===== src/rtl/calc_req_arbiter.sv =====
// calc_req_arbiter: four request slots sharing one ALU, with an ALU timeout. Port 1 is the top lane of every bus.
// ARB_ROUND_ROBIN_EN selects round-robin grants; without it, fixed priority with port 1 highest.
module calc_req_arbiter #(
    parameter int TIMEOUT_CYC = 64
) (
    input  logic         c_clk,
    input  logic         reset,
    input  logic [15:0]  req_cmd_in,
    input  logic [127:0] req_data_in,
    output logic [7:0]   out_resp,
    output logic [127:0] out_data,
    output logic [3:0]   port_busy,
    output logic         alu_valid,
    output logic [3:0]   alu_cmd,
    output logic [31:0]  alu_op1,
    output logic [31:0]  alu_op2,
    input  logic         alu_done,
    input  logic [1:0]   alu_resp,
    input  logic [31:0]  alu_data
);
    localparam int CW = TIMEOUT_CYC > 1 ? $clog2(TIMEOUT_CYC) : 1;
    typedef enum logic [1:0] {EMPTY, OP2, PEND, BUSY} slot_t;
    typedef enum logic [1:0] {IDLE, ISSUE, WAIT, RESP} fsm_t;
    slot_t slot_q [4];
    slot_t slot_d [4];
    logic [3:0] cmd_q [4];
    logic [3:0] cmd_d [4];
    logic [31:0] op1_q [4];
    logic [31:0] op1_d [4];
    logic [31:0] op2_q [4];
    logic [31:0] op2_d [4];
    fsm_t st_q, st_d;
    logic [1:0] gnt_q, gnt_d, sel, idx;
    logic found;
    logic [CW-1:0] cnt_q, cnt_d;
    logic [1:0] rsp_q, rsp_d;
    logic [31:0] dat_q, dat_d;
    logic [7:0] resp_d;
    logic [127:0] odata_d;
    logic [3:0] acmd_d;
    logic [31:0] aop1_d, aop2_d;
`ifdef ARB_ROUND_ROBIN_EN
    logic [1:0] ptr_q, ptr_d;
`endif

    function automatic logic ok_cmd(input logic [3:0] c);
        return c inside {4'd1, 4'd2, 4'd5, 4'd6};
    endfunction

    assign alu_valid = st_q == ISSUE;

    // internal slot index 0 is port 1; the search start is the pointer in round-robin mode
    always_comb begin
        found = 1'b0;
        sel = '0;
        idx = '0;
        for (int i = 0; i < 4; i++) begin
`ifdef ARB_ROUND_ROBIN_EN
            idx = ptr_q + 2'(i);
`else
            idx = 2'(i);
`endif
            if (!found && slot_q[idx] == PEND) begin
                found = 1'b1;
                sel = idx;
            end
            port_busy[3-i] = slot_q[i] != EMPTY;
        end
    end

    always_comb begin
        slot_d = slot_q;
        cmd_d = cmd_q;
        op1_d = op1_q;
        op2_d = op2_q;
        st_d = st_q;
        gnt_d = gnt_q;
        cnt_d = cnt_q;
        rsp_d = rsp_q;
        dat_d = dat_q;
        acmd_d = alu_cmd;
        aop1_d = alu_op1;
        aop2_d = alu_op2;
        resp_d = '0;
        odata_d = '0;
`ifdef ARB_ROUND_ROBIN_EN
        ptr_d = ptr_q;
`endif
        for (int i = 0; i < 4; i++) begin
            if (slot_q[i] == EMPTY && req_cmd_in[(3-i)*4 +: 4] != 4'd0) begin
                slot_d[i] = OP2;
                cmd_d[i] = req_cmd_in[(3-i)*4 +: 4];
                op1_d[i] = req_data_in[(3-i)*32 +: 32];
            end else if (slot_q[i] == OP2) begin
                op2_d[i] = req_data_in[(3-i)*32 +: 32];
                slot_d[i] = ok_cmd(cmd_q[i]) ? PEND : EMPTY;
                resp_d[(3-i)*2 +: 2] = ok_cmd(cmd_q[i]) ? 2'b00 : 2'b10;
            end
        end
        case (st_q)
            IDLE: if (found) begin
                slot_d[sel] = BUSY;
                gnt_d = sel;
                acmd_d = cmd_q[sel];
                aop1_d = op1_q[sel];
                aop2_d = op2_q[sel];
                st_d = ISSUE;
`ifdef ARB_ROUND_ROBIN_EN
                ptr_d = sel + 2'd1;
`endif
            end
            ISSUE: begin
                cnt_d = '0;
                st_d = WAIT;
            end
            WAIT: if (alu_done) begin
                rsp_d = alu_resp;
                dat_d = alu_data;
                st_d = RESP;
            end else if (cnt_q == CW'(TIMEOUT_CYC - 1)) begin
                rsp_d = 2'b11;
                dat_d = '0;
                st_d = RESP;
            end else begin
                cnt_d = cnt_q + 1'b1;
            end
            default: begin
                resp_d[{~gnt_q, 1'b0} +: 2] = rsp_q;
                odata_d[{~gnt_q, 5'd0} +: 32] = rsp_q == 2'b01 ? dat_q : 32'd0;
                slot_d[gnt_q] = EMPTY;
                st_d = IDLE;
            end
        endcase
    end

    always_ff @(posedge c_clk or posedge reset) begin
        if (reset) begin
            for (int i = 0; i < 4; i++) begin
                slot_q[i] <= EMPTY;
                cmd_q[i] <= '0;
                op1_q[i] <= '0;
                op2_q[i] <= '0;
            end
            st_q <= IDLE;
            gnt_q <= '0;
            cnt_q <= '0;
            rsp_q <= '0;
            dat_q <= '0;
            out_resp <= '0;
            out_data <= '0;
            alu_cmd <= '0;
            alu_op1 <= '0;
            alu_op2 <= '0;
`ifdef ARB_ROUND_ROBIN_EN
            ptr_q <= '0;
`endif
        end else begin
            slot_q <= slot_d;
            cmd_q <= cmd_d;
            op1_q <= op1_d;
            op2_q <= op2_d;
            st_q <= st_d;
            gnt_q <= gnt_d;
            cnt_q <= cnt_d;
            rsp_q <= rsp_d;
            dat_q <= dat_d;
            out_resp <= resp_d;
            out_data <= odata_d;
            alu_cmd <= acmd_d;
            alu_op1 <= aop1_d;
            alu_op2 <= aop2_d;
`ifdef ARB_ROUND_ROBIN_EN
            ptr_q <= ptr_d;
`endif
        end
    end
endmodule


===== config.mk =====
export PLATFORM = ihp-sg13g2
export DESIGN_NAME = calc_req_arbiter
export DESIGN_NICKNAME = d
export VERILOG_FILES = /design/src/rtl/calc_req_arbiter.sv
export SDC_FILE = /design/constraint.sdc
export NUM_CORES = 1
export LEC_CHECK = 0
export BUFFER_PORTS_ARGS = -buffer_cell sg13g2_buf_2
export CAP_MARGIN = 5
export CORE_MARGIN = 25
export CORE_UTILIZATION = 35
export DETAILED_ROUTE_END_ITERATION = 6
export PLACE_DENSITY = 0.55
export SYNTH_ARGS = -nofsm -noshare
export SYNTH_HDL_FRONTEND = slang
export SYNTH_SLANG_ARGS = --single-unit

===== constraint.sdc =====
create_clock -name c_clk -period 24.4 [get_ports c_clk]
set_input_delay 4.88 -clock c_clk [delete_from_list [all_inputs] [get_ports c_clk]]
set_output_delay 4.88 -clock c_clk [all_outputs]
set_load 0.005 [all_outputs]

==> results of run 1 <==
placed cells by master, fill, tap and decap left out:
cell             synthesis  routed
sg13g2_nand4_1           2       2
sg13g2_buf_1            25     220
sg13g2_or3_1             3       3
sg13g2_inv_1            55      57
sg13g2_nand3_1           2       2
sg13g2_a221oi_1          5       5
sg13g2_nor2_2            4       4
sg13g2_or2_1             1       1
sg13g2_xnor2_1           4       4
sg13g2_nand2b_1          8       8
sg13g2_mux2_1          345     345
sg13g2_a21oi_1          16      16
sg13g2_nor2b_1          19      19
sg13g2_nand2b_2          2       2
sg13g2_nand2_1          74      74
sg13g2_o21ai_1         102     102
sg13g2_buf_2            46     389
sg13g2_a22oi_1         143     143
sg13g2_dfrbpq_1        528     528
sg13g2_nand3b_1         15      15
sg13g2_nor3_1            3       3
sg13g2_and2_1            6       6
sg13g2_buf_16            0      98
sg13g2_nor2b_2           1       1
sg13g2_a21o_1            1       1
sg13g2_nor4_1            4       4
sg13g2_nor2_1          157     157
stage by stage:
stage	instances	util (%)	hold WS [ns]	setup slack, ns	total power, W
after floorplan	1619	-	0.270	10.45	0.00241
after global placement	2109	38.5	0.276	17.43	0.00261
after detailed placement	2109	38.5	0.279	17.36	0.00262
after CTS	2209	42.5	0.287	17.73	0.00348
after global routing	2209	42.5	0.299	17.52	0.00361
final	2209	42.5	0.283	17.72	0.00347
metal layers:
metal   vias up  routed length (µm)  GRT usage (%)
Metal1     7247                   -              -
Metal2     6763               46200           18.1
Metal3      107               50100           15.6
Metal4        2                 710         0.0170
Metal5        -                  14              0
area by class of cell:
cell class / count / area [µm²]
timing repair buffer: 609 / 5130
inverter: 55 / 299
sequential: 528 / 25900
multi-input combinational: 917 / 11400
clock inverter: 2 / 10.9
fill: 6386 / 63800
clock buffer: 98 / 4450
sequential cells by signal (all words and copies together), names as in the netlist:
signal	cells
alu_op1	32
gnt_q	2
st_q	2
slot_q	8
rsp_q	2
op1_q	128
op2_q	128
out_data	128
dat_q	32
alu_op2	32
cmd_q	16
alu_cmd	4
out_resp	8
cnt_q	6
logic make-up after synthesis:
family	after synthesis	synth area share, %
flip-flops	528	66.1
XOR/XNOR	4	0.148
multiplexers	345	16.0
buffers and inverters	174	4.70
AO/OA/AOI/OAI	267	6.92
AND/OR/NAND/NOR	301	6.16
critical path, delay by kind of cell:
| family | cells | cell delay (ns) |
|---|---|---|
| buffers and inverters | 11 | 1.96 |
report_power, final:
| group | internal, W | switching [W] |
|---|---|---|
| Combinational | 0.000414 | 0.000435 |
| Clock | 0.000582 | 0.000271 |
| Sequential | 0.00163 | 0.000125 |
path summary, 6_finish.rpt:
path,startpoint,to,cells after the start
min in group asynchronous,reset,op1_q[101]$_DFFE_PP0P_,3
worst max register to register,slot_q[7]$_DFF_PP0_,op1_q[102]$_DFFE_PP0P_,7
worst min register to register,alu_op2[5]$_DFFE_PP0P_,alu_op2[5]$_DFFE_PP0P_,2
worst min-delay path,alu_op2[5]$_DFFE_PP0P_,alu_op2[5]$_DFFE_PP0P_,2
max in group c_clk,req_cmd_in[14],op1_q[102]$_DFFE_PP0P_,8
worst max-delay path,reset,op2_q[53]$_DFFE_PP0P_,11
==> metrics.csv, run 1 <==
stage,metric,value,unit
final_layout,final non-filler cell area,0.0472,mm²
sta,worst clock skew on the final layout,0.0219,ns
clocking,clock-pin transition on the worst setup and hold timing paths,0.02,ns
synth,gate count after technology mapping,1619,
sta,slew at the pin closest to its max-slew limit,0.532,ns
clocking,deepest clock path buffer count,3,
setup_path,largest fanout on the critical path,8,
sta,max-fanout violation count,1,
synth,Yosys top cell area share,66.1,%
grt,number of antenna violations at the first check in global routing,1,
route,Antenna Nets Post-Route,0,
route,number of vias per cell,6.39,
final_layout,nets,2376,
final_layout,share of cells above drive strength 1,22.4,%
clocking,total of hold buffers inserted after clock tree synthesis,0,
setup_path,nature of the critical path endpoint,asynchronous set/reset pin,
sta,unrepaired setup endpoints after global routing,no,
synth,leading cell types by total area after synthesis,"sg13g2_dfrbpq_1 (66%), sg13g2_mux2_1 (16%), sg13g2_a22oi_1 (4.0%)",
synth,leading register cell type out of synthesis,sg13g2_dfrbpq_1,
route,number of DRC markers in iteration 0,578,
floorplanning,Initial Util,35.3,%
clocking,clock tree from TritonCTS,done,
final_layout,area delta synth->final,20.5,%
sta,number of endpoints failing setup at the final stage,0,
grt,remaining global-route overflow,0,
clocking,clock tree root buffer cell,sg13g2_buf_16,
grt,GRT Util Overall,8.38,%
clocking,Num Clock Sinks,528,
clocking,setup bufs post-CTS,0,
sta,hold violation total from the final report,0,
grt,vias in the first global route,15900,
grt,largest net degree at the start of global routing,17,
synth,mean cell area of the mapped netlist,24.2,µm²
synth,distinct cell type count after synthesis,28,
synth,YS warnings,1,
power_and_ir_drop,Peak VDD IR,0.892,mV
route,drt drc,0,
synth,flip-flop and latch count after synthesis,528,
synth,Post-Syn Nets,1800,
synth,Yosys top cell by area,sg13g2_dfrbpq_1,
grt,first-pass GRT wire length,137000,µm
clocking,post-cts gate resize count,0,
setup_path,stage delay of the slowest cell on the critical path,0.25,ns
power_and_ir_drop,power density over the cells,73.5,mW/mm²
setup_path,cells traversed along the worst timing path,buf_2 > inv_1 > buf_1 > buf_1 > buf_1 > buf_1 > buf_1 > buf_1 > buf_1 > buf_1 > buf_1,
flow_run,Maximum Capacitance Violations,0,
route,detail-routed net length per standard cell,43.9,µm
floorplanning,Die ar.,0.148,mm²
setup_path,required time at the worst-slack endpoint,24.56,ns
floorplanning,I/O pin count,390,
setup_path,"setup slack, reg-to-reg",21.94,ns
setup_path,cell type of the slowest stage on the worst timing path,sg13g2_buf_1,
synth,cell with the most instances after synthesis,sg13g2_dfrbpq_1,
route,number of iterations in the first detailed-routing pass,4,
route,number of vias in the routed layout,14100,
clocking,TritonCTS buffer count,84,
floorplanning,Die Width,384,µm
sta,share of the clock period used by the worst path,27.4,%
setup_path,startpoint kind of the worst setup timing path,input pin,
place,cell area reported after detailed placement,0.0427,mm²
sta,max-slew headroom at the worst pin,78.8,%
synth,sequential fraction of the synthesis area,66.1,%
sta,number of slew-limit violations in the final report,0,
power_and_ir_drop,leakage power of the design,4350,nW
sta,fin crit period,6.68,ns
floorplanning,CORE AREA,0.111,mm²
place,Final Wtd Congestion,0.613,
floorplanning,vertical die dimension,384,µm
status,violations in the final reports,fanout limit,
place,Port Buf Inserts,389,
setup_path,critical path class,input pin to asynchronous set/reset pin,
status,status,"finished, violations left",
clocking,Skew-Pair Late Insertion Delay,0.34,ns
clocking,number of levels in the clock H-tree,4,
setup_path,most prevalent standard cell on the critical path,sg13g2_buf_1,
synth,ranking of synthesized cells by instance count,"sg13g2_dfrbpq_1 (528), sg13g2_mux2_1 (345), sg13g2_nor2_1 (157)",
sta,total negative slack,0,ns
route,final routed wirelength across all metal layers,97000,µm
worst_hold_path,worst hold-check path type,register to register,
floorplanning,Tap Count,0,
final_layout,number of antenna repair diodes,0,
sta,maximum operating frequency,0.150,GHz
place,HPWL after detailed placement,77100,µm
floorplanning,number of placement rows,88,
setup_path,critical path data arrival time,6.84,ns
synth,post-synthesis instance area,0.0391,mm²
(Power assumes the default switching activity.)
==> run 2: changes to the inputs <==
--- a/config.mk
+++ b/config.mk
@@ -5,12 +5,13 @@
 export SDC_FILE = /design/constraint.sdc
 export NUM_CORES = 1
 export LEC_CHECK = 0
+export ABC_AREA = 1
 export BUFFER_PORTS_ARGS = -buffer_cell sg13g2_buf_2
 export CAP_MARGIN = 5
 export CORE_MARGIN = 25
 export CORE_UTILIZATION = 35
 export DETAILED_ROUTE_END_ITERATION = 6
-export PLACE_DENSITY = 0.55
+export PLACE_DENSITY = 0.57
 export SYNTH_ARGS = -nofsm -noshare
 export SYNTH_HDL_FRONTEND = slang
 export SYNTH_SLANG_ARGS = --single-unit
==> constraint.sdc (replaced) <==
create_clock -name c_clk -period 5.75 [get_ports c_clk]
set_input_delay 1.15 -clock c_clk [delete_from_list [all_inputs] [get_ports c_clk]]
set_output_delay 1.15 -clock c_clk [all_outputs]
set_load 0.005 [all_outputs]
==> run 2 against run 1 <==
  * The run still ends with fanout limit unresolved
  * Via count up 26%
  * Power grew to 4.2 times the previous value
  * Critical path type unchanged
  * Clock skew shrank 0.012 ns
  * Sequential share of layout area fell by 2.4 points
  * Clock power rose to 4.2 times the previous value
  * Die area up 4.5%
  * Cell area increased by 4.6%
  * Global-route usage grew 0.11 points
  * First-iteration DRC count increased by 47%
  * Non-clock buffer count rose by 75
  * Utilization decreased by 0.12 points
==> metrics.csv, run 2 <==
stage,metric,value,unit
clocking,Skew-Pair Late Insertion Delay,0.34,ns
sta,maximum operating frequency,0.403,GHz
synth,gate count after technology mapping,2351,
setup_path,cells traversed along the worst timing path,buf_2 > inv_4 > buf_2 > buf_1 > buf_1 > buf_1 > buf_1 > buf_1,
final_layout,highest-count cells in the layout ignoring fill and taps,"sg13g2_dfrbpq_1 (528), sg13g2_nand2_1 (449), sg13g2_buf_2 (390)",
sta,number of slew-limit violations in the final report,0,
synth,distinct cell type count after synthesis,26,
synth,leading register cell type out of synthesis,sg13g2_dfrbpq_1,
route,number of vias per cell,6.01,
setup_path,Crit path buffers/inverters,8,
place,Port Buf Inserts,389,
clocking,post-cts gate resize count,0,
sta,share of the clock period used by the worst path,43.2,%
setup_path,Crit Reg-Reg Startpoint,st_q[0]$_DFFE_PP0P_,
floorplanning,CORE AREA,0.116,mm²
floorplanning,number of placement rows,90,
flow_run,Maximum Capacitance Violations,0,
power_and_ir_drop,portion of total power attributed to the clock network,24.9,%
clocking,clock tree root buffer cell,sg13g2_buf_16,
synth,YS warnings,1,
setup_path,cell type of the slowest stage on the worst timing path,sg13g2_buf_1,
sta,Hold Worst Slack,0.286,ns
synth,Post-Syn Nets,2532,
power_and_ir_drop,sequential group share of total power,51.3,%
worst_hold_path,beginning of the worst hold path,op2_q[7]$_DFFE_PP0P_,
sta,total negative slack,0,ns
power_and_ir_drop,Peak VDD IR,6.19,mV
sta,fin crit period,2.48,ns
setup_path,critical path class,input pin to asynchronous set/reset pin,
power_and_ir_drop,sw power,0.00388,W
synth,ranking of synthesized cells by instance count,"sg13g2_dfrbpq_1 (528), sg13g2_nand2_1 (449), sg13g2_o21ai_1 (332)",
floorplanning,Tap Count,0,
clocking,deepest clock path buffer count,3,
final_layout,area delta synth->final,19.9,%
sta,number of endpoints failing setup at the final stage,0,
setup_path,most prevalent standard cell on the critical path,sg13g2_buf_1,
clocking,total of hold buffers inserted after clock tree synthesis,0,
sta,max-fanout violation count,1,
synth,sequential fraction of the synthesis area,62.8,%
power_and_ir_drop,internal power component,0.0106,W
setup_path,critical path data arrival time,2.65,ns
route,detail-routed net length per standard cell,34.5,µm
final_layout,number of antenna repair diodes,0,
synth,Yosys top cell area share,62.8,%
route,number of vias in the routed layout,17800,
sta,unrepaired setup endpoints after global routing,no,
clocking,setup bufs post-CTS,0,
power_and_ir_drop,switch share,26.8,%
power_and_ir_drop,Combinational Power Share,23.8,%
sta,slew at the pin closest to its max-slew limit,0.544,ns
route,Antenna Nets Post-Route,0,
setup_path,endpoint of the worst register-to-register path,alu_op2[4]$_DFFE_PP0P_,
clocking,number of levels in the clock H-tree,4,
setup_path,required time at the worst-slack endpoint,5.92,ns
clocking,clock tree from TritonCTS,done,
power_and_ir_drop,power density over the cells,293,mW/mm²
final_layout,number of filler cells placed in the layout,7017,
setup_path,stage delay of the slowest cell on the critical path,0.26,ns
worst_hold_path,hold worst-path end,op2_q[7]$_DFFE_PP0P_,
synth,Yosys top cell by area,sg13g2_dfrbpq_1,
synth,flip-flop and latch count after synthesis,528,
grt,GRT Util Overall,8.49,%
grt,number of antenna violations at the first check in global routing,1,
worst_hold_path,cell count of the worst hold path,2,
final_layout,most common library cell in the layout ignoring fill and taps,sg13g2_dfrbpq_1,
floorplanning,I/O pin count,390,
place,Final Wtd Congestion,0.610,
grt,remaining global-route overflow,0,
status,status,"finished, violations left",
floorplanning,vertical die dimension,393,µm
clocking,Num Clock Sinks,528,
sta,hold violation total from the final report,0,
route,drt drc,0,
route,final routed wirelength across all metal layers,103000,µm
grt,vias in the first global route,19300,
setup_path,largest fanout on the critical path,8,
synth,leading cell types by total area after synthesis,"sg13g2_dfrbpq_1 (63%), sg13g2_nand2_1 (7.9%), sg13g2_o21ai_1 (7.3%)",
setup_path,nature of the critical path endpoint,asynchronous set/reset pin,
floorplanning,Die ar.,0.154,mm²
setup_path,depth of the worst register-to-register path,11,
final_layout,nets,3137,
clocking,clock-pin transition on the worst setup and hold timing paths,0.03,ns
final_layout,share of cells above drive strength 1,18.4,%
setup_path,"setup slack, reg-to-reg",3.48,ns
sta,worst clock skew on the final layout,0.00986,ns
route,number of iterations in the first detailed-routing pass,5,
grt,largest net degree at the start of global routing,17,
clocking,TritonCTS buffer count,83,
power_and_ir_drop,leakage power of the design,4500,nW
grt,first-pass GRT wire length,149000,µm
floorplanning,Die Width,393,µm
worst_hold_path,worst hold-check path type,register to register,
final_layout,largest registers,"op1_q (128), op2_q (128), out_data (128)",
synth,post-synthesis instance area,0.0412,mm²
place,HPWL after detailed placement,83600,µm
sta,max-slew headroom at the worst pin,78.3,%
floorplanning,Initial Util,35.4,%
setup_path,startpoint kind of the worst setup timing path,input pin,
synth,mean cell area of the mapped netlist,17.5,µm²
route,number of DRC markers in iteration 0,849,
setup_path,kind of cell adding the most delay to the critical path,buffers and inverters,
status,violations in the final reports,fanout limit,
synth,cell with the most instances after synthesis,sg13g2_dfrbpq_1,
[run 2: layout make-up]
class / count / area, µm² / share of cell area [%]
inverter: 251 / 1390 / 2.82
sequential: 528 / 25900 / 52.4
clock buffer: 97 / 4400 / 8.91
timing repair buffer: 684 / 5670 / 11.5
multi-input combinational: 1408 / 12000 / 24.4
[run 2: kinds of logic after synthesis]
kind of cell,Yosys count,share of synthesized area (%)
AND/OR/NAND/NOR,1021,20.5
AO/OA/AOI/OAI,377,8.34
buffers and inverters,415,7.94
XOR/XNOR,3,0.106
flip-flops,528,62.8
multiplexers,7,0.308
[run 2: worst register-to-register path, stage by stage (launching register included)]
cell	delay [ns]
sg13g2_dfrbpq_1	0.18
sg13g2_nor2_1	0.13
sg13g2_inv_1	0.15
sg13g2_nor2_1	0.45
sg13g2_nor2_2	0.25
sg13g2_buf_1	0.19
sg13g2_buf_1	0.16
sg13g2_buf_1	0.13
sg13g2_buf_1	0.16
sg13g2_buf_1	0.17
sg13g2_nand2_1	0.06
sg13g2_nand3_1	0.10
[run 2: how the worst max path moves through the flow]
stage / from / cells after the start / end
after floorplan: reset / 1 / alu_cmd[0]$_DFFE_PP0P_
after global placement: reset / 8 / op2_q[116]$_DFFE_PP0P_
after detailed placement: reset / 8 / op1_q[115]$_DFFE_PP0P_
after CTS: reset / 8 / op2_q[115]$_DFFE_PP0P_
after global routing: reset / 8 / op2_q[115]$_DFFE_PP0P_
final: reset / 8 / op2_q[115]$_DFFE_PP0P_
[run 2: per-stage QoR]
stage | power (W) | cell area, µm² | setup WS [ns] | std cells | util, %
2_1_floorplan | 0.00984 | 41200 | 2.13 | 2351 | -
3_3_place_gp | 0.0108 | 45000 | 2.95 | 2871 | 38.6
3_5_place_dp | 0.0109 | 45000 | 2.91 | 2871 | 38.6
4_1_cts | 0.0145 | 49400 | 3.31 | 2968 | 42.4
5_1_grt | 0.0152 | 49400 | 3.20 | 2968 | 42.4
6_report | 0.0145 | 49400 | 3.27 | 2968 | 42.4
[run 2: layer usage]
layer / global-route usage (%) / share of wire, % / up-vias / wire, µm
Metal1: - / - / 9205 / -
Metal2: 18.2 / 47 / 8439 / 48200
Metal3: 15.7 / 52 / 194 / 52900
Metal4: 0.176 / 1.3 / 4 / 1340
Metal5: 0.0374 / 0.12 / - / 128
[run 2: power groups by stage]
| stage | Sequential, W | Combinational, W | Clock (W) |
|---|---|---|---|
| floorplan | 0.00727 | 0.00257 | 0 |
| global placement | 0.00746 | 0.00336 | 0 |
| detailed placement | 0.00747 | 0.00344 | 0 |
| CTS | 0.00744 | 0.00346 | 0.00362 |
| global route | 0.00753 | 0.00390 | 0.00376 |
| finish | 0.00744 | 0.00345 | 0.00360 |
==> run 3: changes to the inputs <==
==> constraint.sdc (replaced) <==
create_clock -name c_clk -period 2.05 [get_ports c_clk]
set_input_delay 0.41 -clock c_clk [delete_from_list [all_inputs] [get_ports c_clk]]
set_output_delay 0.41 -clock c_clk [all_outputs]
set_load 0.005 [all_outputs]
==> run 3 against run 2 <==
  * The run still ends with fanout limit unresolved
  * Routed wire length rose by 1.6%
  * Utilization rose by 0.52 points
  * Sequential share of layout area down 0.64 points
==> metrics.csv, run 3 (synthesized netlist as in run 2, its figures left out) <==
stage,metric,value,unit
grt,vias in the first global route,19300,
final_layout,share of cells above drive strength 1,19.0,%
worst_hold_path,worst hold-check path type,input pin to register,
floorplanning,I/O pin count,390,
route,number of iterations in the first detailed-routing pass,4,
final_layout,highest-count cells in the layout ignoring fill and taps,"sg13g2_dfrbpq_1 (528), sg13g2_nand2_1 (449), sg13g2_buf_2 (410)",
clocking,setup bufs post-CTS,0,
sta,unrepaired setup endpoints after global routing,no,
place,HPWL after detailed placement,85700,µm
route,number of DRC markers in iteration 0,792,
route,drt drc,0,
power_and_ir_drop,Peak VDD IR,17.8,mV
floorplanning,Initial Util,35.4,%
setup_path,nature of the critical path endpoint,register,
sta,fin crit period,1.73,ns
power_and_ir_drop,Power Total,0.0410,W
setup_path,largest fanout on the critical path,8,
sta,share of the clock period used by the worst path,84.2,%
clocking,clock tree root buffer cell,sg13g2_buf_16,
grt,number of antenna violations at the first check in global routing,0,
place,Port Buf Inserts,389,
final_layout,most common library cell in the layout ignoring fill and taps,sg13g2_dfrbpq_1,
grt,first-pass GRT wire length,150000,µm
sta,max-fanout violation count,1,
sta,number of endpoints failing setup at the final stage,0,
setup_path,critical path data arrival time,1.94,ns
status,violations in the final reports,fanout limit,
setup_path,critical path class,register to register,
status,status,"finished, violations left",
clocking,deepest clock path buffer count,3,
sta,worst clock skew on the final layout,0.0155,ns
clocking,post-cts gate resize count,0,
final_layout,final non-filler cell area,0.0500,mm²
clocking,clock-pin transition on the worst setup and hold timing paths,0.02,ns
route,final routed wirelength across all metal layers,104000,µm
grt,GRT Util Overall,8.61,%
place,Final Wtd Congestion,0.610,
place,cell area reported after detailed placement,0.0456,mm²
sta,total negative slack,0,ns
final_layout,largest registers,"op1_q (128), op2_q (128), out_data (128)",
clocking,number of levels in the clock H-tree,4,
floorplanning,Die ar.,0.154,mm²
clocking,total of hold buffers inserted after clock tree synthesis,0,
flow_run,Maximum Capacitance Violations,0,
sta,max-slew headroom at the worst pin,80.6,%
floorplanning,CORE AREA,0.116,mm²
sta,maximum operating frequency,0.579,GHz
clocking,TritonCTS buffer count,83,
floorplanning,Tap Count,0,
sta,hold violation total from the final report,0,
final_layout,area delta synth->final,21.4,%
floorplanning,Die Width,393,µm
setup_path,required time at the worst-slack endpoint,2.26,ns
floorplanning,vertical die dimension,393,µm
sta,slew at the pin closest to its max-slew limit,0.485,ns
power_and_ir_drop,leakage power of the design,4470,nW
final_layout,nets,3195,
route,detail-routed net length per standard cell,34.4,µm
clocking,Skew-Pair Late Insertion Delay,0.34,ns
clocking,Num Clock Sinks,528,
final_layout,number of antenna repair diodes,0,
final_layout,Finished Core Util,42.9,%
route,number of vias per cell,5.99,
route,number of vias in the routed layout,18100,
power_and_ir_drop,power density over the cells,819,mW/mm²
sta,number of slew-limit violations in the final report,0,
route,Antenna Nets Post-Route,0,
grt,largest net degree at the start of global routing,17,
clocking,clock tree from TritonCTS,done,
setup_path,startpoint kind of the worst setup timing path,register,
grt,remaining global-route overflow,0,
floorplanning,number of placement rows,90,
run 3: worst paths after layout:
path,from,endpoint,slack (ns),cells after the start
worst max register to register,slot_q[5]$_DFF_PP0_,alu_op2[18]$_DFFE_PP0P_,0.32,12
max in group asynchronous,reset,alu_op2[18]$_DFFE_PP0P_,1.09,5
worst min-delay path,req_data_in[125],op2_q[125]$_DFFE_PP0P_,0.25,3
worst max-delay path,slot_q[5]$_DFF_PP0_,alu_op2[18]$_DFFE_PP0P_,0.32,12
worst min register to register,op1_q[108]$_DFFE_PP0P_,op1_q[108]$_DFFE_PP0P_,0.29,2
min in group asynchronous,reset,op1_q[35]$_DFFE_PP0P_,0.46,3
run 3: report_power, final:
group / internal, W / switching [W]
Combinational: 0.00375 / 0.00614
Sequential: 0.0194 / 0.00162
Clock: 0.00686 / 0.00322
run 3: cell type report:
| type | count | area (µm²) |
|---|---|---|
| Sequential cell | 528 | 25900 |
| Multi-Input combinational cell | 1408 | 12000 |
| Clock buffer | 97 | 4400 |
| Timing Repair Buffer | 742 | 6270 |
| Fill cell | 6987 | 66400 |
| Inverter | 251 | 1400 |
run 3: stage by stage:
stage	cells	hold WS (ns)	setup WS, ns
4_1_cts	3026	0.182	0.364
6_report	3026	0.254	0.324
5_1_grt	3026	0.164	0.160
3_3_place_gp	2929	0.276	0.413
3_5_place_dp	2929	0.281	0.393
2_1_floorplan	2351	0.266	0.273
run 3: worst max-delay path, stage by stage (launching register included):
cell	delay, ns
sg13g2_dfrbpq_1	0.20
sg13g2_inv_1	0.07
sg13g2_nor2_2	0.04
sg13g2_nor2_2	0.09
sg13g2_nand3_1	0.22
sg13g2_nand2_2	0.19
sg13g2_buf_2	0.16
sg13g2_buf_1	0.18
sg13g2_buf_1	0.18
sg13g2_nand2_1	0.09
sg13g2_nand3_1	0.05
sg13g2_nand3_1	0.09
sg13g2_nand2_1	0.05
run 3: layer usage:
metal | track usage (%) | vias up | wire length, µm
Metal5 | 0 | - | 48
Metal1 | - | 9345 | -
Metal2 | 18.6 | 8545 | 48800
Metal3 | 16.0 | 221 | 53800
Metal4 | 0 | 4 | 1550
